The PDK used here is ASAP7 with modified .lib files: the timing, capacitance and power values were changed, while the .lef, .gds and wire RC files are unchanged. All results below are for the modified .lib, and differ from what the original PDK gives.

===== config.mk =====
export PLATFORM = asap7
export DESIGN_NAME = if_prefetch_unit
export DESIGN_NICKNAME = d
export VERILOG_FILES = /design/src/rtl/if_pkg.sv /design/src/rtl/if_fifo.sv /design/src/rtl/if_prefetch_unit.sv
export SDC_FILE = /design/constraint.sdc
export NUM_CORES = 1
export LEC_CHECK = 0
export ABC_AREA = 0
export BC_NLDM_LIB_FILES = /design/modified/asap7sc7p5t_AO_RVT_FF_nldm_211120.lib /design/modified/asap7sc7p5t_INVBUF_RVT_FF_nldm_220122.lib /design/modified/asap7sc7p5t_OA_RVT_FF_nldm_211120.lib /design/modified/asap7sc7p5t_SIMPLE_RVT_FF_nldm_211120.lib /design/modified/asap7sc7p5t_SEQ_RVT_FF_nldm_220123.lib
export BUFFER_PORTS_ARGS = -buffer_cell BUFx2_ASAP7_75t_R
export CAP_MARGIN = 20
export CELL_PAD_IN_SITES_DETAIL_PLACEMENT = 1
export CELL_PAD_IN_SITES_GLOBAL_PLACEMENT = 2
export CORE_ASPECT_RATIO = 0.6
export CORE_MARGIN = 1
export CORE_UTILIZATION = 36
export CORNER = BC
export CTS_CLUSTER_DIAMETER = 5
export DETAILED_ROUTE_END_ITERATION = 8
export HOLD_SLACK_MARGIN = 12.0
export PLACE_DENSITY_LB_ADDON = 0.1
export SETUP_SLACK_MARGIN = 50.0
export SYNTH_ARGS = -nofsm -noshare
export SYNTH_HDL_FRONTEND = slang
export SYNTH_SLANG_ARGS = --single-unit

===== constraint.sdc =====
# times in ps, capacitances in fF
create_clock -name clk -period 190 [get_ports clk]
set_input_delay 28.5 -clock clk [delete_from_list [all_inputs] [get_ports clk]]
set_output_delay 28.5 -clock clk [all_outputs]
set_load 1 [all_outputs]

===== src/rtl/if_pkg.sv =====
// Shared types and defaults for the instruction-fetch front end:
// fetch FSM state, reset/step constants and the {pc, instr} fetch entry.
package if_pkg;

  typedef enum logic [0:0] {
    FETCH   = 1'b0,
    DISCARD = 1'b1
  } if_state_e;

  localparam logic [31:0] RESET_PC_DEF = 32'h0000_0000;
  localparam logic [31:0] PC_STEP_DEF  = 32'd4;

  typedef struct packed {
    logic [31:0] pc;
    logic [31:0] instr;
  } fetch_entry_t;

endpackage


===== src/rtl/if_fifo.sv =====
// Synchronous prefetch FIFO with clear; push and pop in the same cycle are
// both honoured, including when full.
module if_fifo #(
  parameter int WIDTH = 64,
  parameter int DEPTH = 4
) (
  input  logic                     clk,
  input  logic                     rst,
  input  logic                     i_push,
  input  logic                     i_pop,
  input  logic                     i_clear,
  input  logic [WIDTH-1:0]         i_wdata,
  output logic [WIDTH-1:0]         o_rdata,
  output logic                     o_full,
  output logic                     o_empty,
  output logic [$clog2(DEPTH):0]   o_count
);

  localparam int PTR_W = $clog2(DEPTH);
  localparam int CNT_W = PTR_W + 1;

  logic [WIDTH-1:0] r_mem [DEPTH];
  logic [PTR_W-1:0] r_wr_ptr;
  logic [PTR_W-1:0] r_rd_ptr;
  logic [CNT_W-1:0] r_count;
  logic             w_push;
  logic             w_pop;

  assign o_full  = (r_count == CNT_W'(DEPTH));
  assign o_empty = (r_count == '0);
  assign o_count = r_count;
  assign o_rdata = r_mem[r_rd_ptr];

  assign w_pop  = i_pop & ~o_empty;
  assign w_push = i_push & (~o_full | w_pop);

  // NOTE: state registers use non-blocking assignments so every flop samples
  // pre-edge values regardless of statement order.
  always_ff @(posedge clk) begin
    if (rst || i_clear) begin
      r_wr_ptr <= '0;
      r_rd_ptr <= '0;
      r_count  <= '0;
    end else begin
      if (w_push) r_wr_ptr <= r_wr_ptr + 1'b1;
      if (w_pop)  r_rd_ptr <= r_rd_ptr + 1'b1;
      case ({w_push, w_pop})
        2'b10:   r_count <= r_count + 1'b1;
        2'b01:   r_count <= r_count - 1'b1;
        default: r_count <= r_count;
      endcase
    end
  end

  // NOTE: the storage array is deliberately not reset; the pointers and count
  // define which entries are meaningful, so clearing data would only cost logic.
  always_ff @(posedge clk) begin
    if (w_push) r_mem[r_wr_ptr] <= i_wdata;
  end

endmodule


===== src/rtl/if_prefetch_unit.sv =====
// Instruction-fetch front end: fetch FSM, prefetch FIFO and IF/ID register.
// Define IF_PREFETCH_BYPASS_EN to forward ack data straight to an empty output.
module if_prefetch_unit
  import if_pkg::*;
#(
  parameter int                ADDR_W   = 32,
  parameter int                INSTR_W  = 32,
  parameter int                DEPTH    = 4,
  parameter logic [ADDR_W-1:0] RESET_PC = ADDR_W'(RESET_PC_DEF),
  parameter logic [ADDR_W-1:0] PC_STEP  = ADDR_W'(PC_STEP_DEF)
) (
  input  logic               clk,
  input  logic               rst,
  input  logic               branch_taken,
  input  logic [ADDR_W-1:0]  branch_addr,
  input  logic               flush,
  input  logic               freeze,
  output logic               mem_req,
  output logic [ADDR_W-1:0]  mem_addr,
  input  logic               mem_ack,
  input  logic [INSTR_W-1:0] mem_rdata,
  output logic               out_valid,
  output logic [ADDR_W-1:0]  out_pc,
  output logic [INSTR_W-1:0] out_instr
);

  localparam int CNT_W = $clog2(DEPTH) + 1;
  localparam int ENT_W = ADDR_W + INSTR_W;

  if_state_e          r_state;
  if_state_e          w_state_nxt;
  logic [ADDR_W-1:0]  r_fetch_pc;
  logic [ADDR_W-1:0]  r_hold_addr;
  logic               r_pending;
  logic               r_out_valid;
  logic [ADDR_W-1:0]  r_out_pc;
  logic [INSTR_W-1:0] r_out_instr;

  logic               w_mem_req;
  logic [ADDR_W-1:0]  w_mem_addr;
  logic [ADDR_W-1:0]  w_next_pc;
  logic               w_fetch_ack;
  logic               w_load;
  logic               w_bypass;
  logic               w_push;
  logic               w_pop;
  logic [ENT_W-1:0]   w_fifo_rdata;
  logic               w_fifo_full;
  logic               w_fifo_empty;
  logic [CNT_W-1:0]   w_fifo_count;

  // NOTE: every signal written here gets a default first, so no path through
  // the block can leave one unassigned and infer a latch.
  always_comb begin
    w_mem_req   = 1'b0;
    w_mem_addr  = r_fetch_pc;
    w_state_nxt = r_state;
    case (r_state)
      FETCH: begin
        w_mem_req = r_pending | (w_fifo_count < CNT_W'(DEPTH));
        if (branch_taken && w_mem_req && !mem_ack) w_state_nxt = DISCARD;
      end
      DISCARD: begin
        // The abandoned access must complete at its original address.
        w_mem_req  = 1'b1;
        w_mem_addr = r_hold_addr;
        if (mem_ack) w_state_nxt = FETCH;
      end
      default: w_state_nxt = FETCH;
    endcase
    if (rst) w_mem_req = 1'b0;
  end

  assign w_next_pc   = r_fetch_pc + PC_STEP;
  assign w_fetch_ack = (r_state == FETCH) & w_mem_req & mem_ack & ~branch_taken;
  assign w_load      = ~branch_taken & ~flush & ~freeze;
  assign w_pop       = w_load & ~w_fifo_empty;

`ifdef IF_PREFETCH_BYPASS_EN
  assign w_bypass = w_load & w_fifo_empty & w_fetch_ack;
`else
  assign w_bypass = 1'b0;
`endif

  assign w_push = w_fetch_ack & ~w_bypass & (~w_fifo_full | w_pop);

  if_fifo #(
    .WIDTH (ENT_W),
    .DEPTH (DEPTH)
  ) u_fifo (
    .clk     (clk),
    .rst     (rst),
    .i_push  (w_push),
    .i_pop   (w_pop),
    .i_clear (branch_taken),
    .i_wdata ({w_next_pc, mem_rdata}),
    .o_rdata (w_fifo_rdata),
    .o_full  (w_fifo_full),
    .o_empty (w_fifo_empty),
    .o_count (w_fifo_count)
  );

  always_ff @(posedge clk) begin
    if (rst) begin
      r_state     <= FETCH;
      r_fetch_pc  <= RESET_PC;
      r_hold_addr <= RESET_PC;
      r_pending   <= 1'b0;
    end else begin
      r_state <= w_state_nxt;
      if (branch_taken)     r_fetch_pc <= branch_addr;
      else if (w_fetch_ack) r_fetch_pc <= w_next_pc;
      if (r_state == FETCH) r_hold_addr <= r_fetch_pc;
      r_pending <= (r_state == FETCH) & w_mem_req & ~mem_ack & ~branch_taken;
    end
  end

  always_ff @(posedge clk) begin
    if (rst) begin
      r_out_valid <= 1'b0;
      r_out_pc    <= '0;
      r_out_instr <= '0;
    end else if (branch_taken || flush) begin
      r_out_valid <= 1'b0;
    end else if (!freeze) begin
      if (!w_fifo_empty) begin
        r_out_valid <= 1'b1;
        r_out_pc    <= w_fifo_rdata[ENT_W-1 -: ADDR_W];
        r_out_instr <= w_fifo_rdata[INSTR_W-1:0];
      end else if (w_bypass) begin
        r_out_valid <= 1'b1;
        r_out_pc    <= w_next_pc;
        r_out_instr <= mem_rdata;
      end else begin
        r_out_valid <= 1'b0;
      end
    end
  end

  assign mem_req   = w_mem_req;
  assign mem_addr  = w_mem_addr;
  assign out_valid = r_out_valid;
  assign out_pc    = r_out_pc;
  assign out_instr = r_out_instr;

endmodule

===== asap7_excerpts/config.mk =====
# Some lines of asap7/config.mk
# The design's config.mk overrides what is set with ?=.
export DONT_USE_CELLS          = *x1p*_ASAP7* *xp*_ASAP7*
export DONT_USE_CELLS          += SDF* ICG*
export IO_PLACER_H             ?= M4
export IO_PLACER_V             ?= M5
export MIN_ROUTING_LAYER       ?= M2
export MIN_CLK_ROUTING_LAYER   ?= M4
export MAX_ROUTING_LAYER       ?= M7

===== asap7_excerpts/tech.lef =====
# Some lines of asap7/lef/asap7_tech_1x_201209.lef
LAYER M1
  TYPE ROUTING ;
  DIRECTION VERTICAL ;
  PITCH 0.036 ;
  WIDTH 0.018 ;
END M1
LAYER M2
  TYPE ROUTING ;
  DIRECTION HORIZONTAL ;
  WIDTH 0.018 ;
  PITCH 0.045 0.036 ;
END M2
LAYER M3
  TYPE ROUTING ;
  DIRECTION VERTICAL ;
  PITCH 0.036 ;
  WIDTH 0.018 ;
END M3
LAYER M4
  TYPE ROUTING ;
  DIRECTION HORIZONTAL ;
  PITCH 0.048 ;
  WIDTH 0.024 ;
END M4
LAYER M5
  TYPE ROUTING ;
  DIRECTION VERTICAL ;
  PITCH 0.048 ;
  WIDTH 0.024 ;
END M5
LAYER M6
  TYPE ROUTING ;
  DIRECTION HORIZONTAL ;
  PITCH 0.064 ;
  WIDTH 0.032 ;
END M6
LAYER M7
  TYPE ROUTING ;
  DIRECTION VERTICAL ;
  PITCH 0.064 ;
  WIDTH 0.032 ;
  TYPE ROUTING ;
  DIRECTION VERTICAL ;
END M7
# Some lines of asap7/lef/asap7sc7p5t_28_R_1x_220121a.lef
SITE asap7sc7p5t
  CLASS CORE ;
  SIZE 0.054 BY 0.270 ;
END asap7sc7p5t

===== asap7_excerpts/setRC.tcl =====
# Some lines of asap7/setRC.tcl
# kohm/um and fF/um, for estimates until the routed wires are extracted.
set_layer_rc -layer M2 -resistance 4.62311E-02 -capacitance 1.84542E-01
set_layer_rc -layer M3 -resistance 3.63251E-02 -capacitance 1.53955E-01
set_layer_rc -layer M4 -resistance 2.03083E-02 -capacitance 1.89434E-01
set_layer_rc -layer M5 -resistance 1.93005E-02 -capacitance 1.71593E-01
set_layer_rc -layer M6 -resistance 1.18619E-02 -capacitance 1.76146E-01
set_layer_rc -layer M7 -resistance 1.25311E-02 -capacitance 1.47030E-01
set_wire_rc -signal -resistance 3.23151E-02 -capacitance 1.73323E-01
set_wire_rc -clock -resistance 5.13971E-02 -capacitance 1.44549E-01

===== asap7_excerpts/modified/cells.lib =====
/* Modified .lib (not the original ASAP7 values) */
/* An excerpt, not the whole library; the values are the modified ones that the flow read. Cells:
   for some kinds of gate, the type with the most instances after synthesis of the first run. It
   also covers part of the worst setup path after layout of the first run. Delay tables are given
   for some arcs of that path, cut to the rows and columns near its slews and loads. Of an arc's
   conditions, only those that set its delay on the path are kept. The other tables are samples, cut
   to their first index points. All files have the units and conditions of the first. Everything
   else is left out. */
/* /design/modified/asap7sc7p5t_AO_RVT_FF_nldm_211120.lib (modified) */
library (asap7sc7p5t_AO_RVT_FF_nldm_211120) {
  delay_model : table_lookup;
  capacitive_load_unit (1,ff);
  leakage_power_unit : "1pW";
  time_unit : "1ps";
  voltage_unit : "1V";
  nom_voltage : 0.77;
  lu_table_template (delay_template_7x7_x1) {
    variable_1 : input_net_transition;
    variable_2 : total_output_net_capacitance;
  }
  cell (AO21x1_ASAP7_75t_R) {
    area : 0.08748;
    leakage_power () {
      value : 82.8353;
    }
    pin (Y) {
      direction : output;
      function : "(A1 * A2) + (B)";
      max_capacitance : 46.08;
      timing () {
        related_pin : "B";
        timing_sense : positive_unate;
        timing_type : combinational;
        when : "(!A1 * A2)";
        cell_fall (delay_template_7x7_x1) {
          index_1 ("5, 10");
          index_2 ("0.72, 1.44, 2.88");
          values ( \
            "10.7898, 12.3616, 15.0921", \
            "11.5925, 13.1655, 15.888" \
          );
        }
      }
    }
    pin (A1) {
      direction : input;
      capacitance : 0.613808;
    }
    pin (A2) {
      direction : input;
      capacitance : 0.627831;
    }
    pin (B) {
      direction : input;
      capacitance : 0.628118;
    }
  }
}
/* /design/modified/asap7sc7p5t_INVBUF_RVT_FF_nldm_220122.lib (modified) */
library (asap7sc7p5t_INVBUF_RVT_FF_nldm_211120) {
  lu_table_template (delay_template_7x7_x1) {
    variable_1 : input_net_transition;
    variable_2 : total_output_net_capacitance;
  }
  cell (BUFx12f_ASAP7_75t_R) {
    area : 0.26244;
    pin (Y) {
      direction : output;
      function : "A";
      max_capacitance : 368.64;
      timing () {
        related_pin : "A";
        timing_sense : positive_unate;
        timing_type : combinational;
        cell_fall (delay_template_7x7_x1) {
          index_1 ("10, 20, 40");
          index_2 ("11.52, 23.04");
          values ( \
            "14.3548, 17.0565", \
            "17.1363, 19.8541", \
            "21.2302, 24.0379" \
          );
        }
      }
    }
    pin (A) {
      direction : input;
      capacitance : 2.47166;
    }
  }
  cell (BUFx2_ASAP7_75t_R) {
    area : 0.0729;
    leakage_power () {
      value : 48.708;
    }
    pin (Y) {
      direction : output;
      function : "A";
      max_capacitance : 92.16;
    }
    pin (A) {
      direction : input;
      capacitance : 0.54819;
    }
  }
  cell (INVx1_ASAP7_75t_R) {
    area : 0.04374;
    leakage_power () {
      value : 31.6377;
    }
    pin (Y) {
      direction : output;
      function : "!A";
      max_capacitance : 46.08;
    }
    pin (A) {
      direction : input;
      capacitance : 0.806785;
    }
  }
  cell (INVx4_ASAP7_75t_R) {
    area : 0.08748;
    pin (Y) {
      direction : output;
      function : "!A";
      max_capacitance : 184.32;
      timing () {
        related_pin : "A";
        timing_sense : negative_unate;
        timing_type : combinational;
        cell_fall (delay_template_7x7_x1) {
          index_1 ("10, 20, 40");
          index_2 ("5.76, 11.52, 23.04");
          values ( \
            "6.49941, 9.37103, 15.008", \
            "8.25384, 11.8523, 17.6188", \
            "10.5603, 15.3626, 22.5874" \
          );
        }
      }
    }
    pin (A) {
      direction : input;
      capacitance : 3.06009;
    }
  }
}
/* /design/modified/asap7sc7p5t_OA_RVT_FF_nldm_211120.lib (modified) */
library (asap7sc7p5t_OA_RVT_FF_nldm_211120) {
  lu_table_template (delay_template_7x7_x1) {
    variable_1 : input_net_transition;
    variable_2 : total_output_net_capacitance;
  }
  power_lut_template (power_template_7x7_x1) {
    variable_1 : input_transition_time;
    variable_2 : total_output_net_capacitance;
  }
  cell (OA21x2_ASAP7_75t_R) {
    area : 0.10206;
    leakage_power () {
      value : 71.0358;
    }
    pin (Y) {
      direction : output;
      function : "(A1 * B) + (A2 * B)";
      max_capacitance : 92.16;
      timing () {
        related_pin : "A1";
        timing_sense : positive_unate;
        timing_type : combinational;
        cell_rise (delay_template_7x7_x1) {
          index_1 ("5, 10, 20");
          index_2 ("1.44, 2.88");
          values ( \
            "10.0993, 11.7333", \
            "11.0429, 12.6774", \
            "12.8522, 14.4698" \
          );
        }
      }
      internal_power () {
        related_pin : "B";
        when : "(!A1 * A2)";
        rise_power (power_template_7x7_x1) {
          index_1 ("5, 10, 20");
          index_2 ("1.44, 2.88, 5.76");
          values ( \
            "0.240999, 0.252152, 0.26458", \
            "0.23445, 0.244863, 0.257952", \
            "0.229171, 0.236623, 0.241213" \
          );
        }
      }
    }
    pin (A1) {
      direction : input;
      capacitance : 0.847149;
    }
    pin (A2) {
      direction : input;
      capacitance : 0.888431;
    }
    pin (B) {
      direction : input;
      capacitance : 0.87176;
    }
  }
}
/* /design/modified/asap7sc7p5t_SIMPLE_RVT_FF_nldm_211120.lib (modified) */
library (asap7sc7p5t_SIMPLE_RVT_FF_nldm_250407) {
  lu_table_template (delay_template_7x7) {
    variable_1 : input_net_transition;
    variable_2 : total_output_net_capacitance;
  }
  power_lut_template (power_template_7x7) {
    variable_1 : input_transition_time;
    variable_2 : total_output_net_capacitance;
  }
  cell (AND2x2_ASAP7_75t_R) {
    area : 0.08748;
    cell_leakage_power : 87.7339;
    leakage_power () {
      value : 87.7339;
    }
    pin (Y) {
      direction : output;
      function : "(A * B)";
      max_capacitance : 92.16;
      timing () {
        related_pin : "B";
        timing_sense : positive_unate;
        timing_type : combinational;
        cell_fall (delay_template_7x7) {
          index_1 ("10, 20, 40");
          index_2 ("1.44, 2.88");
          values ( \
            "9.18718, 10.5108", \
            "11.0741, 12.3886", \
            "13.912, 15.3097" \
          );
        }
      }
    }
    pin (A) {
      direction : input;
      capacitance : 0.718219;
    }
    pin (B) {
      direction : input;
      capacitance : 0.732804;
    }
  }
  cell (NAND2x1_ASAP7_75t_R) {
    area : 0.08748;
    cell_leakage_power : 45.2741;
    leakage_power () {
      value : 45.2741;
    }
    pin (Y) {
      direction : output;
      function : "(!A) + (!B)";
      max_capacitance : 46.08;
      timing () {
        related_pin : "A";
        timing_sense : negative_unate;
        timing_type : combinational;
        cell_rise (delay_template_7x7) {
          index_1 ("5, 10, 20");
          index_2 ("0.72, 1.44, 2.88");
          values ( \
            "5.42846, 6.83004, 9.55451", \
            "6.57579, 7.98574, 10.7288", \
            "8.60601, 10.2836, 13.1348" \
          );
        }
      }
      internal_power () {
        related_pin : "B";
        rise_power (power_template_7x7) {
          index_1 ("5, 10");
          index_2 ("0.72, 1.44, 2.88");
          values ( \
            "0.181294, 0.198213, 0.213694", \
            "0.165351, 0.18003, 0.197104" \
          );
        }
      }
    }
    pin (A) {
      direction : input;
      capacitance : 1.15451;
    }
    pin (B) {
      direction : input;
      capacitance : 1.15619;
    }
  }
  cell (NOR2x1_ASAP7_75t_R) {
    area : 0.08748;
    cell_leakage_power : 24.7714;
    leakage_power () {
      value : 24.7714;
    }
    pin (Y) {
      direction : output;
      function : "(!A * !B)";
      max_capacitance : 46.08;
      timing () {
        related_pin : "A";
        timing_sense : negative_unate;
        timing_type : combinational;
        cell_rise (delay_template_7x7) {
          index_1 ("5, 10");
          index_2 ("0.72, 1.44");
          values ( \
            "6.72714, 8.60009", \
            "7.93548, 9.86821" \
          );
        }
      }
    }
    pin (A) {
      direction : input;
      capacitance : 1.06765;
    }
    pin (B) {
      direction : input;
      capacitance : 1.08211;
    }
  }
  cell (OR3x1_ASAP7_75t_R) {
    area : 0.08748;
    cell_leakage_power : 35.6753;
    leakage_power () {
      value : 35.6753;
    }
    pin (Y) {
      direction : output;
      function : "(A) + (B) + (C)";
      max_capacitance : 46.08;
    }
    pin (A) {
      direction : input;
      capacitance : 0.679843;
    }
    pin (B) {
      direction : input;
      capacitance : 0.637714;
    }
    pin (C) {
      direction : input;
      capacitance : 0.672119;
    }
  }
  cell (OR5x2_ASAP7_75t_R) {
    area : 0.13122;
    pin (Y) {
      direction : output;
      function : "(A) + (B) + (C) + (D) + (E)";
      max_capacitance : 92.16;
      timing () {
        related_pin : "C";
        timing_sense : positive_unate;
        timing_type : combinational;
        cell_fall (delay_template_7x7) {
          index_1 ("10, 20, 40");
          index_2 ("2.88, 5.76, 11.52");
          values ( \
            "30.313, 34.4913, 41.2373", \
            "31.6147, 35.7939, 42.5251", \
            "34.1722, 38.3495, 45.0998" \
          );
        }
      }
    }
    pin (A) {
      direction : input;
      capacitance : 0.589954;
    }
    pin (B) {
      direction : input;
      capacitance : 0.543445;
    }
    pin (C) {
      direction : input;
      capacitance : 0.541376;
    }
    pin (D) {
      direction : input;
      capacitance : 0.541247;
    }
    pin (E) {
      direction : input;
      capacitance : 0.584899;
    }
  }
  cell (XNOR2x2_ASAP7_75t_R) {
    area : 0.16038;
    cell_leakage_power : 95.7063;
    leakage_power () {
      value : 95.7063;
    }
    pin (Y) {
      direction : output;
      function : "(A * B) + (!A * !B)";
      max_capacitance : 92.16;
      timing () {
        related_pin : "A";
        timing_sense : non_unate;
        timing_type : combinational;
        cell_rise (delay_template_7x7) {
          index_1 ("5, 10, 20");
          index_2 ("1.44, 2.88");
          values ( \
            "17.8324, 19.7823", \
            "18.826, 20.7806", \
            "20.5651, 22.5172" \
          );
        }
      }
    }
    pin (A) {
      direction : input;
      capacitance : 1.13635;
    }
    pin (B) {
      direction : input;
      capacitance : 1.06506;
    }
  }
}
/* /design/modified/asap7sc7p5t_SEQ_RVT_FF_nldm_220123.lib (modified) */
library (asap7sc7p5t_SEQ_RVT_FF_nldm_220123) {
  lu_table_template (delay_template_7x7) {
    variable_1 : input_net_transition;
    variable_2 : total_output_net_capacitance;
  }
  power_lut_template (passive_power_template_7x1) {
    variable_1 : input_transition_time;
  }
  cell (DFFHQNx1_ASAP7_75t_R) {
    area : 0.2916;
    leakage_power () {
      value : 150.698;
    }
    pin (QN) {
      direction : output;
      function : "IQN";
      max_capacitance : 46.08;
      timing () {
        related_pin : "CLK";
        timing_sense : non_unate;
        timing_type : rising_edge;
        cell_rise (delay_template_7x7) {
          index_1 ("5, 10, 20");
          index_2 ("1.44, 2.88, 5.76, 11.52");
          values ( \
            "34.861, 39.9809, 48.5505, 63.5513", \
            "36.3021, 41.4279, 50.0167, 65.0299", \
            "38.7515, 43.8705, 52.4415, 67.4411" \
          );
        }
      }
    }
    pin (CLK) {
      direction : input;
      capacitance : 0.464589;
      internal_power () {
        when : "(!D * !QN)";
        fall_power (passive_power_template_7x1) {
          index_1 ("5, 10");
          values ( \
            "0.635046, 0.62992" \
          );
        }
      }
    }
    pin (D) {
      direction : input;
      capacitance : 0.553001;
    }
    ff (IQN,IQNN) {
      clocked_on : "CLK";
      next_state : "!D";
    }
  }
}

(results with the modified .lib)
# [After elaboration in Yosys (flattened, before gate mapping)]
# Memories as Yosys holds them, arrays and structs flattened. A register that Yosys moved wholly into a read port is not among the register bits.
# Cells that the tools add are included.
[op_classes] add_sub_neg=5 mul=0 div=0 order_cmp=1 n_eq_ne=3 n_shift=0 n_mux=12 bitwise_logic=22 n_reduce_logical=10
[ops] op="2-to-1 mux 32 bit" n=3
[ops] op="adder 32 x 3 -> 32 bit, second input constant" n=1
[ops] op="AND 1 bit" n=11
[ops] op="inverter 1 bit" n=8
[ops] op="2-to-1 mux 1 bit" n=6
[ops] op="case mux 3 bit (2 select lines)" n=1
[ops] op="adder 2 x 1 -> 2 bit, second input constant" n=2
[ops] op="case mux 1 bit (2 select lines)" n=2
[ops] op="nonzero test 2 bit" n=2
[ops] op="adder 3 x 1 -> 3 bit, second input constant" n=1
[ops] op="== test 3 bit, second input constant" n=1
[ops] op="zero test 3 bit" n=1
[ops] op="less-than comparator 3 bit, second input constant" n=1
[ops] op="bitwise OR 1 bit" n=3
[ops] op="AND reduction 3 bit" n=1
[ops] op="subtractor 3 x 1 -> 3 bit, second input constant" n=1
[ops] op="== test 2 x 1 -> 1 bit, second input constant" n=1
[ops] op="== test 2 bit, second input constant" n=1
[ops] op="logical AND 1 bit" n=2
[ops] op="logical OR 1 bit" n=2
[ops] op="OR reduction 2 bit" n=1
[ops] op="zero test 1 bit" n=1
[totals] regBits=74 latch_bits=0 ramBits=256 romBits=0 in_bits=70 word_cells=62 memories=1
[mem_list] memory="u_fifo.r_mem" depth=4 word_bits=64 read_ports=1 rd_ports_with_merged_regs=1 wr=1 line="if_fifo.sv:22" source="logic [WIDTH-1:0] r_mem [DEPTH];"

# [Depth between registers and ports, before layout]
# Gate-level depths: netlist of the first run.
[logic_depth] depth_word=11 depth_mapped=9 depth_no_buf=5

# [By module]
# A second synthesis of the first run with hierarchy kept.
[unflattened] cells_unflattened=2109 area_unflattened_um2=268.010
[modules_own_cells] module="if_fifo" instances=1 cells_each=1394 area_per_inst_um2=176.287
[modules_own_cells] module="if_prefetch_unit" instances=1 cells_each=715 area_per_inst_um2=91.723

# [Worst setup path after synthesis of the first run]
# No wires, ideal clock.
[synth_timing] kind="register to register" start="register r_state" end="memory u_fifo.r_mem[1][36]" t_arrival_ps=178.9 t_required_ps=176.1 slack_ps=-2.8 stages_incl_launch_ff=10 synth_period_minus_slack_ps=192.8 path_cell_list="DFFHQNx1 > BUFx3 > INVx2 > OR4x1 > BUFx3 > OR5x1 > BUFx3 > BUFx4f > NAND2x1 > OA21x2"
[synth_via] elab_chain_cells=10
[synth_lines] element="start: declaration" line="if_prefetch_unit.sv:30" source="if_state_e r_state;"
[synth_lines] element="start signal: assignment" line="if_prefetch_unit.sv:110" source="r_state <= w_state_nxt;"
[synth_lines] element="inverter 1 bit"
[synth_lines] element="case mux 1 bit (2 select lines)" line="if_prefetch_unit.sv:58" source="case (r_state)"
[synth_lines] element="2-to-1 mux 1 bit" line="if_prefetch_unit.sv:71" source="if (rst) w_mem_req = 1'b0;"
[synth_lines] element="AND 1 bit * (3 in a row)" line="if_prefetch_unit.sv:75" source="assign w_fetch_ack = (r_state == FETCH) & w_mem_req & mem_ack & ~branch_taken;"
[synth_lines] element="AND 1 bit *" line="if_prefetch_unit.sv:85" source="assign w_push = w_fetch_ack & ~w_bypass & (~w_fifo_full | w_pop);"
[synth_lines] element="AND 1 bit *" line="if_fifo.sv:35" source="assign w_push = i_push & (~o_full | w_pop);"
[synth_lines] element="2-to-1 mux 1 bit *" line="if_fifo.sv:58" source="if (w_push) r_mem[r_wr_ptr] <= i_wdata;"
[synth_lines] element="2-to-1 mux 1 bit (not written as such) *" line="if_fifo.sv:58"
[synth_lines] element="end: declaration" line="if_fifo.sv:22"
# Mark *: on every way between the ends. The rest lies on a longest branch, timed or not.

# [Final worst setup path of the first run]
[layout_timing] start="register r_state" end="memory u_fifo.r_mem[3][49]"
# The elaborated chain is that of the path after synthesis.

# [Cells and area after synthesis of the first run, for the excerpt's cell types]
[synth_cells_by_type] lib_cell="DFFHQNx1" n=394 area_um2=114.890
[synth_cells_by_type] lib_cell="NAND2x1" n=212 area_um2=18.546
[synth_cells_by_type] lib_cell="OA21x2" n=202 area_um2=20.616
[synth_cells_by_type] lib_cell="INVx1" n=200 area_um2=8.748
[synth_cells_by_type] lib_cell="AO21x1" n=199 area_um2=17.409
[synth_cells_by_type] lib_cell="AND2x2" n=182 area_um2=15.921
[synth_cells_by_type] lib_cell="BUFx2" n=149 area_um2=10.862
[synth_cells_by_type] lib_cell="NOR2x1" n=84 area_um2=7.348
[synth_cells_by_type] lib_cell="OR3x1" n=53 area_um2=4.636
[synth_cells_by_type] lib_cell="XNOR2x2" n=17 area_um2=2.726
[synth_cells_by_type] lib_cell="OR5x2" n=1 area_um2=0.131
[synth_cells_by_type] lib_cell="other types (23)" n=316 area_um2=37.689
[synth_cells_by_type] lib_cell="all cells" n=2009 area_um2=259.524

# [Cell delays on the worst setup path of the routed design of the first run]
# Extracted parasitics: loads include the wires, and delays are computed at the effective capacitance, not at the whole load.
[layout_launch] kind="register to register" launch_clock_arrival_ps=66.1
[layout_arcs] lib_cell="DFFHQNx1" arc="CLK -> QN" edges="rise -> rise" wire_delay_in_ps=0.0 in_slew_ps=8.1 fanout=2 output_load_fF=3.94 arc_delay_ps=43.8 t_out_ps=109.9
[layout_arcs] lib_cell="INVx4" arc="A -> Y" edges="rise -> fall" wire_delay_in_ps=0.6 in_slew_ps=30.9 fanout=7 output_load_fF=13.57 arc_delay_ps=13.8 t_out_ps=124.3
[layout_arcs] lib_cell="BUFx3" arc="A -> Y" edges="fall -> fall" wire_delay_in_ps=0.7 in_slew_ps=21.7 fanout=5 output_load_fF=4.77 arc_delay_ps=18.7 t_out_ps=143.7
[layout_arcs] lib_cell="OR4x2" arc="D -> Y" edges="fall -> fall" wire_delay_in_ps=0.3 in_slew_ps=11.4 fanout=6 output_load_fF=5.62 arc_delay_ps=29.3 t_out_ps=173.3
[layout_arcs] lib_cell="OR5x2" arc="C -> Y" edges="fall -> fall" wire_delay_in_ps=1.0 in_slew_ps=17.9 fanout=2 output_load_fF=5.72 arc_delay_ps=35.1 t_out_ps=209.4
[layout_arcs] lib_cell="BUFx12f" arc="A -> Y" edges="fall -> fall" wire_delay_in_ps=0.5 in_slew_ps=19.6 fanout=7 output_load_fF=17.43 arc_delay_ps=16.5 t_out_ps=226.3
[layout_arcs] lib_cell="BUFx12f" arc="A -> Y" edges="fall -> fall" wire_delay_in_ps=6.4 in_slew_ps=23.2 fanout=15 output_load_fF=14.57 arc_delay_ps=16.3 t_out_ps=249.0
[layout_arcs] lib_cell="AND2x2" arc="B -> Y" edges="fall -> fall" wire_delay_in_ps=5.8 in_slew_ps=21.3 fanout=1 output_load_fF=0.75 arc_delay_ps=10.6 t_out_ps=265.4
[layout_arcs] lib_cell="AO21x1" arc="B -> Y" edges="fall -> fall" wire_delay_in_ps=0.1 in_slew_ps=3.4 fanout=1 output_load_fF=0.60 arc_delay_ps=10.3 t_out_ps=275.7
[layout_path_end] t_arrival_ps=275.7 t_required_ps=249.3 slack_ps=-26.4

(results with the modified .lib)
==> results.cfg, run 1 <==
[sta]
finalClockSkew_ps = 7.75
fmax_mhz = 4620
rsz0062_at_grt = yes
finalMaxSlewViolations = 0
fin_crit_ps = 216
period_share = 1.14
worstMarginPinSlew_ps = 307
hold_viol = 0
setup_ws_ps = -26.4
setup_viol = 274
whs_ps = 17.2
slew_headroom = 0.0396

[global_route]
grt_pass1_wl_um = 10700
grt_overflow = 0
grt_usage = 0.102
grt_max_degree = 130
first_global_vias = 19000

[finish]
fillCellCount = 4550
syn_to_final_growth_pct = 27.6
antennaDiodeCount = 0
fin_util = 0.466
final_common_cell = BUFx2
final_cells = 2734
design_area_um2 = 331
drive_gt1_frac = 0.502
nets = 2577
mostFrequentLayoutCells = BUFx2 (446), DFFHQNx1 (391), OA21x2 (203), AO21x1 (199), INVx1 (197)

[pwr]
powerDensity_nw_per_um2 = 22300
ir_drop_v = 0.00817
power.leakage_nw = 187

[place]
globalplace.congestion = 0.566
port_buffers = 167
post-place-ws_ps = 8.15
dp_cells = 2316
dp_hpwl_um = 4440
place_area_um2 = 282

[worst_setup_path]
rr_worst_depth = 8
r2r_slack_ps = -26
critPathCaptureType = flop
cp.buffers_inverters = 4
crit_family = simple AND/OR/NAND/NOR gates
cp.depth = 8
rr_endpoint = u_fifo.r_mem[3][49]
worstPathRequired_ps = 249
path_class = flop to flop
crit_chain = INVx4, BUFx3, OR4x2, OR5x2, BUFx12f, BUFx12f, AND2x2, AO21x1
crit_fanout = 15
slowest_delay_ps = 44
cp.arrival_ps = 276
cpMostUsedCell = BUFx12f
critical_path.slowest_cell = DFFHQNx1
cp-start-kind = flop
worstReg2RegStart = r_state

[cts]
cts_root_buf = BUFx8
clock_latency_ps = 68
clock_sinks = 394
cts_tree = done
path_clk_slew_ps = 10
clockBufferDepth = 3
cts_htree_levels = 2
cts_made_buffers = 44

[route]
vias_per_cell = 7.37
first_iter_violations = 338
wire_per_inst_um = 2.63
finalWirelength_um = 7200
first_pass_iters = 4
drc_errors = 0
drtAntennaViolNets = 0
dr_total_vias = 20100

[run_status]
status = complete, but fails checks
violations = setup timing

[hold_path]
hold_path_end = u_fifo.r_mem[0][21]
hold_depth = 6
hp-start = mem_rdata[21]
hp-class = input port to flop

[floorplan]
core_um2 = 710
die-area_um2 = 836
fp.dieH_um = 22.8
rows = 76
ioPinCount = 168
die_w_um = 36.7
start_util = 0.365

[yosys]
synth-seq-cells = 394
synth.largest_area_cell = DFFHQNx1
synth_warnings = 1
ys_types = 34
ys_top_cells_by_area = DFFHQNx1 (44%), OA21x2 (7.9%), NAND2x1 (7.1%)
syn_area_per_cell_um2 = 0.129
synth_nets = 2079
postSynthCellCount = 2009
ys_seq_area_frac = 0.443
synth_top_cell_area_share = 0.443
netlist_area_um2 = 260

[job]
drv_cap = 0
-- tightest hold or removal path: cells and delay by family --
family / cells / cell delay, ps
AOI/OAI and AO/OA: 1 / 11
buffers and inverters: 5 / 56
-- metal layers --
metal,wire length [µm],track usage,vias up
M1,-,-,7702
M2,3360,0.260,11400
M3,3170,0.192,860
M4,474,0.0237,204
M5,195,0.0205,0
M6,0,0,0
M7,0,0,-
-- Yosys cell counts --
| master | n |
|---|---|
| INVx2 | 1 |
| NAND2x1 | 212 |
| AO21x1 | 199 |
| NOR2x1 | 84 |
| OR3x1 | 53 |
| OA22x2 | 1 |
| AO22x1 | 22 |
| BUFx2 | 149 |
| OR4x1 | 13 |
| AOI211x1 | 32 |
| OR5x2 | 1 |
| DFFHQNx1 | 394 |
| AND2x2 | 182 |
| AO21x2 | 1 |
| INVx1 | 200 |
| XNOR2x2 | 17 |
| XNOR2x1 | 1 |
| AOI22x1 | 1 |
| AOI21x1 | 21 |
| OA211x2 | 100 |
| AO221x1 | 5 |
| BUFx6f | 4 |
| AND4x1 | 4 |
| NOR3x1 | 7 |
| BUFx3 | 10 |
| OR2x2 | 6 |
| AND5x1 | 4 |
| OR5x1 | 7 |
| AND3x1 | 46 |
| OAI21x1 | 5 |
| AO32x1 | 22 |
| OA21x2 | 202 |
| XOR2x2 | 2 |
| BUFx4f | 1 |
-- kinds of logic after synthesis --
logic type                synth area share
and+or+nand+nor                      0.213
AOI/OAI and AO/OA                    0.250
DFF                                  0.443
buffers and inverters               0.0819
xor gates and xnor gates            0.0124
-- how the worst max path moves through the flow --
stage	slack, ps	to	from
6_report	-26	u_fifo.r_mem[3][49]	r_state
5_1_grt	-31	mem_addr[26]	r_state
4_1_cts	-24	mem_addr[18]	r_state
3_5_place_dp	8	u_fifo.r_mem[1][24]	r_state
3_3_place_gp	10	u_fifo.r_mem[1][58]	r_fetch_pc[4]
2_1_floorplan	-1	r_fetch_pc[28]	r_fetch_pc[4]
-- registers in the layout (all words and copies together), names as in the netlist --
name / flops
r_hold_addr: 32
out_instr: 32
out_valid: 1
u_fifo.r_mem: 256
u_fifo.r_wr_ptr: 2
r_pending: 1
r_fetch_pc: 32
out_pc: 32
r_state: 1
u_fifo.r_rd_ptr: 2
u_fifo.o_count: 3
-- layout make-up --
| class | instances | area, µm² | area share |
|---|---|---|---|
| tap | 191 | 5.57 | 0.0168 |
| clock buffer | 52 | 14.6 | 0.0440 |
| clock inverter | 30 | 3.24 | 0.00977 |
| timing repair buffer | 612 | 55.9 | 0.169 |
| sequential | 394 | 115 | 0.347 |
| inverter | 201 | 8.88 | 0.0268 |
| multi-input combinational | 1254 | 128 | 0.387 |
-- through the flow --
| stage | total power, mW | setup TNS (ps) |
|---|---|---|
| 2_1_floorplan | 4.06 | -6.18 |
| 3_3_place_gp | 4.20 | 0 |
| 3_5_place_dp | 4.21 | 0 |
| 4_1_cts | 7.41 | -2728 |
| 5_1_grt | 7.60 | -4240 |
| 6_report | 7.38 | -3287 |
-- report_power, final --
group | switching [mW] | internal, mW | total [mW]
clock network | 1.49 | 1.61 | 3.10
logic | 0.461 | 0.586 | 1.05
registers | 0.196 | 3.04 | 3.23
total | 2.15 | 5.23 | 7.38
-- what timing repair did --
action                     CTS  global route
gates resized for setup     89             9
hold endpoints to repair   173             2
setup endpoints to repair  455           455
gates cloned                18             6
pin swaps                    5             5
setup buffers               22            14
hold buffers               275             1
Note: power is estimated with default switching activity, not from simulation.
==> run 2: changes to the inputs <==
Settings changed: ABC_AREA 0 to 1.
(results with the modified .lib)
==> results.cfg, run 2 <==
[yosys]
synth-seq-cells = 394
ys_types = 28
synth_compound_area_frac = 0.299
netlist_area_um2 = 265
ys_seq_area_frac = 0.434
synth.largest_area_cell = DFFHQNx1
postSynthCellCount = 2068
ys_top_cells_by_area = DFFHQNx1 (43%), AO21x1 (15%), NOR2x1 (7.1%)
synthAdderAreaFrac = 0
synth_most_common_cell = AO21x1
synth_top_cell_area_share = 0.434
synth.top_cells.by_count = AO21x1 (467), DFFHQNx1 (394), NOR2x1 (214)
synth_nets = 2138
synth_xor_area_frac = 0.00546
synth_simple_gate_area_share = 0.177
syn_area_per_cell_um2 = 0.128
ys.flop_type = DFFHQNx1
synth_comb_area_leader = compound AO/OA/AOI/OAI gates
async_flop_share = 0
synth_warnings = 1

[finish]
syn_to_final_growth_pct = 32.2
drive_gt1_frac = 0.414
fin_util = 0.482
final_cells = 2847
mostFrequentLayoutCells = AO21x1 (467), BUFx2 (447), DFFHQNx1 (391), INVx1 (188), NOR2x1 (129)
largest_register = u_fifo.r_mem
nets = 2692
antennaDiodeCount = 0
final_common_cell = AO21x1
largest_reg_flops = 256

[hold_path]
hp-start = branch_addr[27]
hold_depth = 7
hp-class = input port to flop
hold_path_end = r_fetch_pc[27]

[sta]
fmax_mhz = 4650
tns_ps = -3802
fin_crit_ps = 215
finalMaxSlewViolations = 0
period_share = 1.13
worstMarginPinSlew_ps = 106
rsz0062_at_grt = yes
setup_viol = 286
setup_ws_ps = -25.2
hold_viol = 0
finalClockSkew_ps = 7.77
slew_headroom = 0.668

[route]
drtAntennaViolNets = 0
finalWirelength_um = 7750
dr_total_vias = 20800
dr_wl_m4_um = 599
first_pass_iters = 3
drc_errors = 0
detailroute.wirelength.m3_um = 3370
wire_per_inst_um = 2.72
first_iter_violations = 281
m2_length_um = 3600
vias_per_cell = 7.31

[cts]
clock_sinks = 394
cts_htree_levels = 2
clockBufferDepth = 3
cts_tree = done
path_clk_slew_ps = 9
cts_made_buffers = 45
clock_latency_ps = 68
cts_root_buf = BUFx8

[global_route]
grtUsagem3 = 0.198
grt_use_m4 = 0.0316
grt_overflow = 0
grtUsagem2 = 0.278
first_global_vias = 19900
gr-max-usage-layer = M2
grt_max_degree = 66
grt_pass1_wl_um = 11400
grt_usage = 0.107

[pwr]
finalPower_mw = 7.45
powerDensity_nw_per_um2 = 21300
power.leakage_nw = 199
ir_drop_v = 0.00820

[run_status]
violations = setup timing
status = complete, but fails checks

[floorplan]
core_um2 = 726
die_w_um = 37.0
ioPinCount = 168
start_util = 0.364
die-area_um2 = 851
fp.dieH_um = 23.0
rows = 77

[place]
port_buffers = 167
dp_hpwl_um = 4760
dp_cells = 2369
globalplace.congestion = 0.567

[worst_setup_path]
cp-start-kind = flop
path_class = flop to primary output
cp.arrival_ps = 187
r2r_slack_ps = -24
worstPathRequired_ps = 162
worstReg2RegStart = r_state
critPathCaptureType = primary output
crit_fanout = 8
rr_endpoint = u_fifo.r_mem[0][23]
rr_worst_depth = 12

[job]
drv_cap = 0
==> run 2: cell types whose count changed after synthesis, sizes merged, moves of 75 or more <==
cell   change
OA211     -98
AO21     +267
NOR2     +130
AND3      +80
AND2      -79
OA21      -75
NAND2    -168
==> run 2: critical path, cell delays in order, from the launching register on <==
cell      delay, ps
DFFHQNx2         38
BUFx6f           15
BUFx16f          15
BUFx12f          15
NOR2x1            7
AO21x1           14
BUFx3            12
==> run 2: cells by family after synthesis <==
logic type / Yosys count
and+or+nand+nor: 518
DFF: 394
AOI/OAI and AO/OA: 789
xor gates and xnor gates: 9
buffers and inverters: 358
==> run 2: repair_timing <==
action / 4_1_cts / 5_1_grt
hold buffers: 287 / 0
setup buffers: 57 / 13
endpoints found under the hold margin: 185 / 0
cloned: 35 / 7
setup endpoints to repair: 455 / 457
resized for setup: 289 / 54
pin swaps: 8 / 2
==> run 2: area by class of cell <==
| class | instances | area [µm²] |
|---|---|---|
| clock buffers | 57 | 15.6 |
| well taps | 193 | 5.63 |
| repair inverters | 2 | 0.204 |
| clock inverters | 22 | 1.79 |
| repair buffers | 664 | 68.4 |
| flip-flops and latches | 394 | 115 |
| fillers | 4613 | 376 |
| multi-input cells | 1317 | 134 |
| inverters | 198 | 9.13 |
==> run 2: layer usage <==
metal / share of wire / vias up
M6: 0 / 0
M4: 0.077 / 200
M2: 0.46 / 11700
M1: - / 8008
M7: 0 / -
M3: 0.43 / 874
M5: 0.023 / 0
==> run 2: worst max-delay path by stage <==
stage                      start             endpoint  slack, ps  cells past startpoint
2_1_floorplan  u_fifo.o_count[2]  u_fifo.r_mem[1][11]         19                     11
6_report                 r_state         mem_addr[12]        -25                      6
5_1_grt                  r_state          mem_addr[1]        -34                      6
3_5_place_dp        branch_taken  u_fifo.r_mem[3][44]          7                      8
3_3_place_gp        branch_taken  u_fifo.r_mem[3][44]          8                      8
4_1_cts                  r_state          mem_addr[5]        -29                      6
==> run 2: per-stage QoR <==
| step | cell area [µm²] | worst slack, ps | hold WS (ps) |
|---|---|---|---|
| 2_1_floorplan | 272 | 18.9 | 28.4 |
| 3_3_place_gp | 282 | 7.93 | 30.9 |
| 5_1_grt | 350 | -34.0 | 12.9 |
| 4_1_cts | 345 | -28.7 | 12.0 |
| 6_report | 350 | -25.2 | 18.0 |
| 3_5_place_dp | 282 | 6.64 | 31.2 |
==> run 2: where the power goes <==
part	internal, mW	switching [mW]
Clock	1.67	1.41
Combinational	0.629	0.553
Sequential	3.03	0.151
==> run 3: changes to the inputs <==
Settings changed: CORE_UTILIZATION 36 to 40.
Clock period 190 ps to 200 ps, I/O delays scaled along.
(results with the modified .lib)
==> results.cfg, run 3 (synthesized netlist as in run 2, its figures left out) <==
[cts]
cts_tree = done
clock_sinks = 394
cts_made_buffers = 44
cts_htree_levels = 2
clockBufferDepth = 3
cts_root_buf = BUFx8
clock_latency_ps = 67
path_clk_slew_ps = 8

[global_route]
first_global_vias = 20100
grt_usage = 0.123
grt_overflow = 0
grt_max_degree = 44
grt_pass1_wl_um = 11700

[worst_setup_path]
critical_path.slowest_cell = DFFHQNx2
crit_chain = BUFx6f, BUFx16f, NOR2x2, AO21x1, BUFx3
path_class = flop to primary output
r2r_slack_ps = 9
cp.arrival_ps = 185
worstReg2RegStart = r_state
cp-start-kind = flop
critPathCaptureType = primary output
startpoint = r_state
worstPathRequired_ps = 170
slowest_delay_ps = 39
crit_fanout = 6

[sta]
finalClockSkew_ps = 6.17
setup_viol = 32
finalMaxSlewViolations = 0
fin_crit_ps = 215
rsz0062_at_grt = yes
slew_headroom = 0.422
worstMarginPinSlew_ps = 185
period_share = 1.08
hold_viol = 0
setup_ws_ps = -15.1
fmax_mhz = 4650

[pwr]
p_seq_frac = 0.424
combPwrFrac = 0.165
powerDensity_nw_per_um2 = 19300
power.leakage_nw = 222
p_sw_mw = 2.09
ir_drop_v = 0.00718
clkPwrFrac = 0.411
switching_share = 0.292
intPower_mw = 5.08

[route]
drc_errors = 0
finalWirelength_um = 8400
m2_length_um = 3660
vias_per_cell = 7.52
first_iter_violations = 288
wire_per_inst_um = 2.87
dr_total_vias = 22000
detailroute.wirelength.m3_um = 3760
dr_wl_m4_um = 756
first_pass_iters = 5
drtAntennaViolNets = 0

[floorplan]
die-area_um2 = 772
start_util = 0.405
core_um2 = 654
ioPinCount = 168
rows = 73
die_w_um = 35.2
fp.dieH_um = 21.9

[finish]
syn_to_final_growth_pct = 40.7
mostFrequentLayoutCells = AO21x1 (467), DFFHQNx1 (389), BUFx2 (381), INVx1 (183), BUFx3 (159)
nets = 2784
final_common_cell = AO21x1
design_area_um2 = 372
largest_reg_flops = 256
largest_register = u_fifo.r_mem
drive_gt1_frac = 0.453
fin_util = 0.570
antennaDiodeCount = 0

[place]
post-place-ws_ps = 9.21
dp_hpwl_um = 4610
port_buffers = 167
globalplace.congestion = 0.567
place_area_um2 = 279

[run_status]
status = complete, but fails checks
violations = setup timing

[job]
drv_cap = 0

[hold_path]
hp-start = branch_addr[4]
hp-class = input port to flop
## run 3: cell count changes in the layout (fill, tap and decap cells not counted), moves of 5 or more
cell | previous run | this run
BUFx12f | 67 | 97
BUFx16f | 44 | 53
BUFx2 | 447 | 381
BUFx3 | 86 | 159
BUFx6f | 51 | 88
INVx1 | 188 | 183
NAND2x1 | 40 | 30
NAND2x2 | 4 | 14
NOR2x1 | 129 | 94
NOR2x2 | 85 | 120
## run 3: final timing paths
kind | end | cells after the start
setup / recovery | mem_addr[30] | 5
hold / removal | r_fetch_pc[4] | 6
setup reg to reg | u_fifo.r_mem[1][18] | 11
hold reg to reg | u_fifo.r_mem[0][58] | 1
## run 3: cell type report
class | count | area, µm²
clock inverter | 24 | 2.33
tap | 183 | 5.34
multi-input combinational | 1319 | 137
sequential | 394 | 115
inverter | 198 | 9.39
timing repair inverter | 5 | 0.714
timing repair buffer | 752 | 87.0
fill | 4443 | 281
clock buffer | 54 | 15.1
## run 3: metal layers
layer / vias up / track usage / share of wire
M6: 0 / 0 / 0
M4: 221 / 0.0330 / 0.090
M3: 1165 / 0.227 / 0.45
M7: - / 0 / 0
M5: 2 / 0.0243 / 0.027
M1: 8193 / - / -
M2: 12400 / 0.317 / 0.44
## run 3: per-stage QoR
step	hold slack, ps	cells	power [mW]	TNS (ps)
after floorplan	29.9	2068	3.86	0
after global placement	31.0	2337	4.00	0
after detailed placement	31.4	2337	4.01	0
after CTS	12.4	2813	7.12	-410
after global routing	13.0	2929	7.34	-622
final	17.4	2929	7.17	-391
## run 3: what timing repair did
| action | 4_1_cts | 5_1_grt |
|---|---|---|
| cloned | 53 | 20 |
| setup buffers | 79 | 96 |
| gates resized for setup | 368 | 246 |
| setup endpoints to repair | 431 | 452 |
| endpoints found under the hold margin | 183 | 0 |
| pin swaps | 38 | 63 |
| hold buffers | 266 | 0 |
## run 3: power by group through the flow
stage	sequential [mW]	clock, mW	combinational, mW
2_1_floorplan	3.06	0	0.804
3_3_place_gp	3.07	0	0.926
4_1_cts	3.03	2.96	1.13
3_5_place_dp	3.08	0	0.933
5_1_grt	3.05	3.06	1.23
6_report	3.04	2.94	1.18
## run 3: critical path: cells and delay by family, from the launching register on
family / cells / cell delay, ps
buf+inv: 3 / 44
flops: 1 / 39
compound gates: 1 / 14
simple gates: 1 / 9
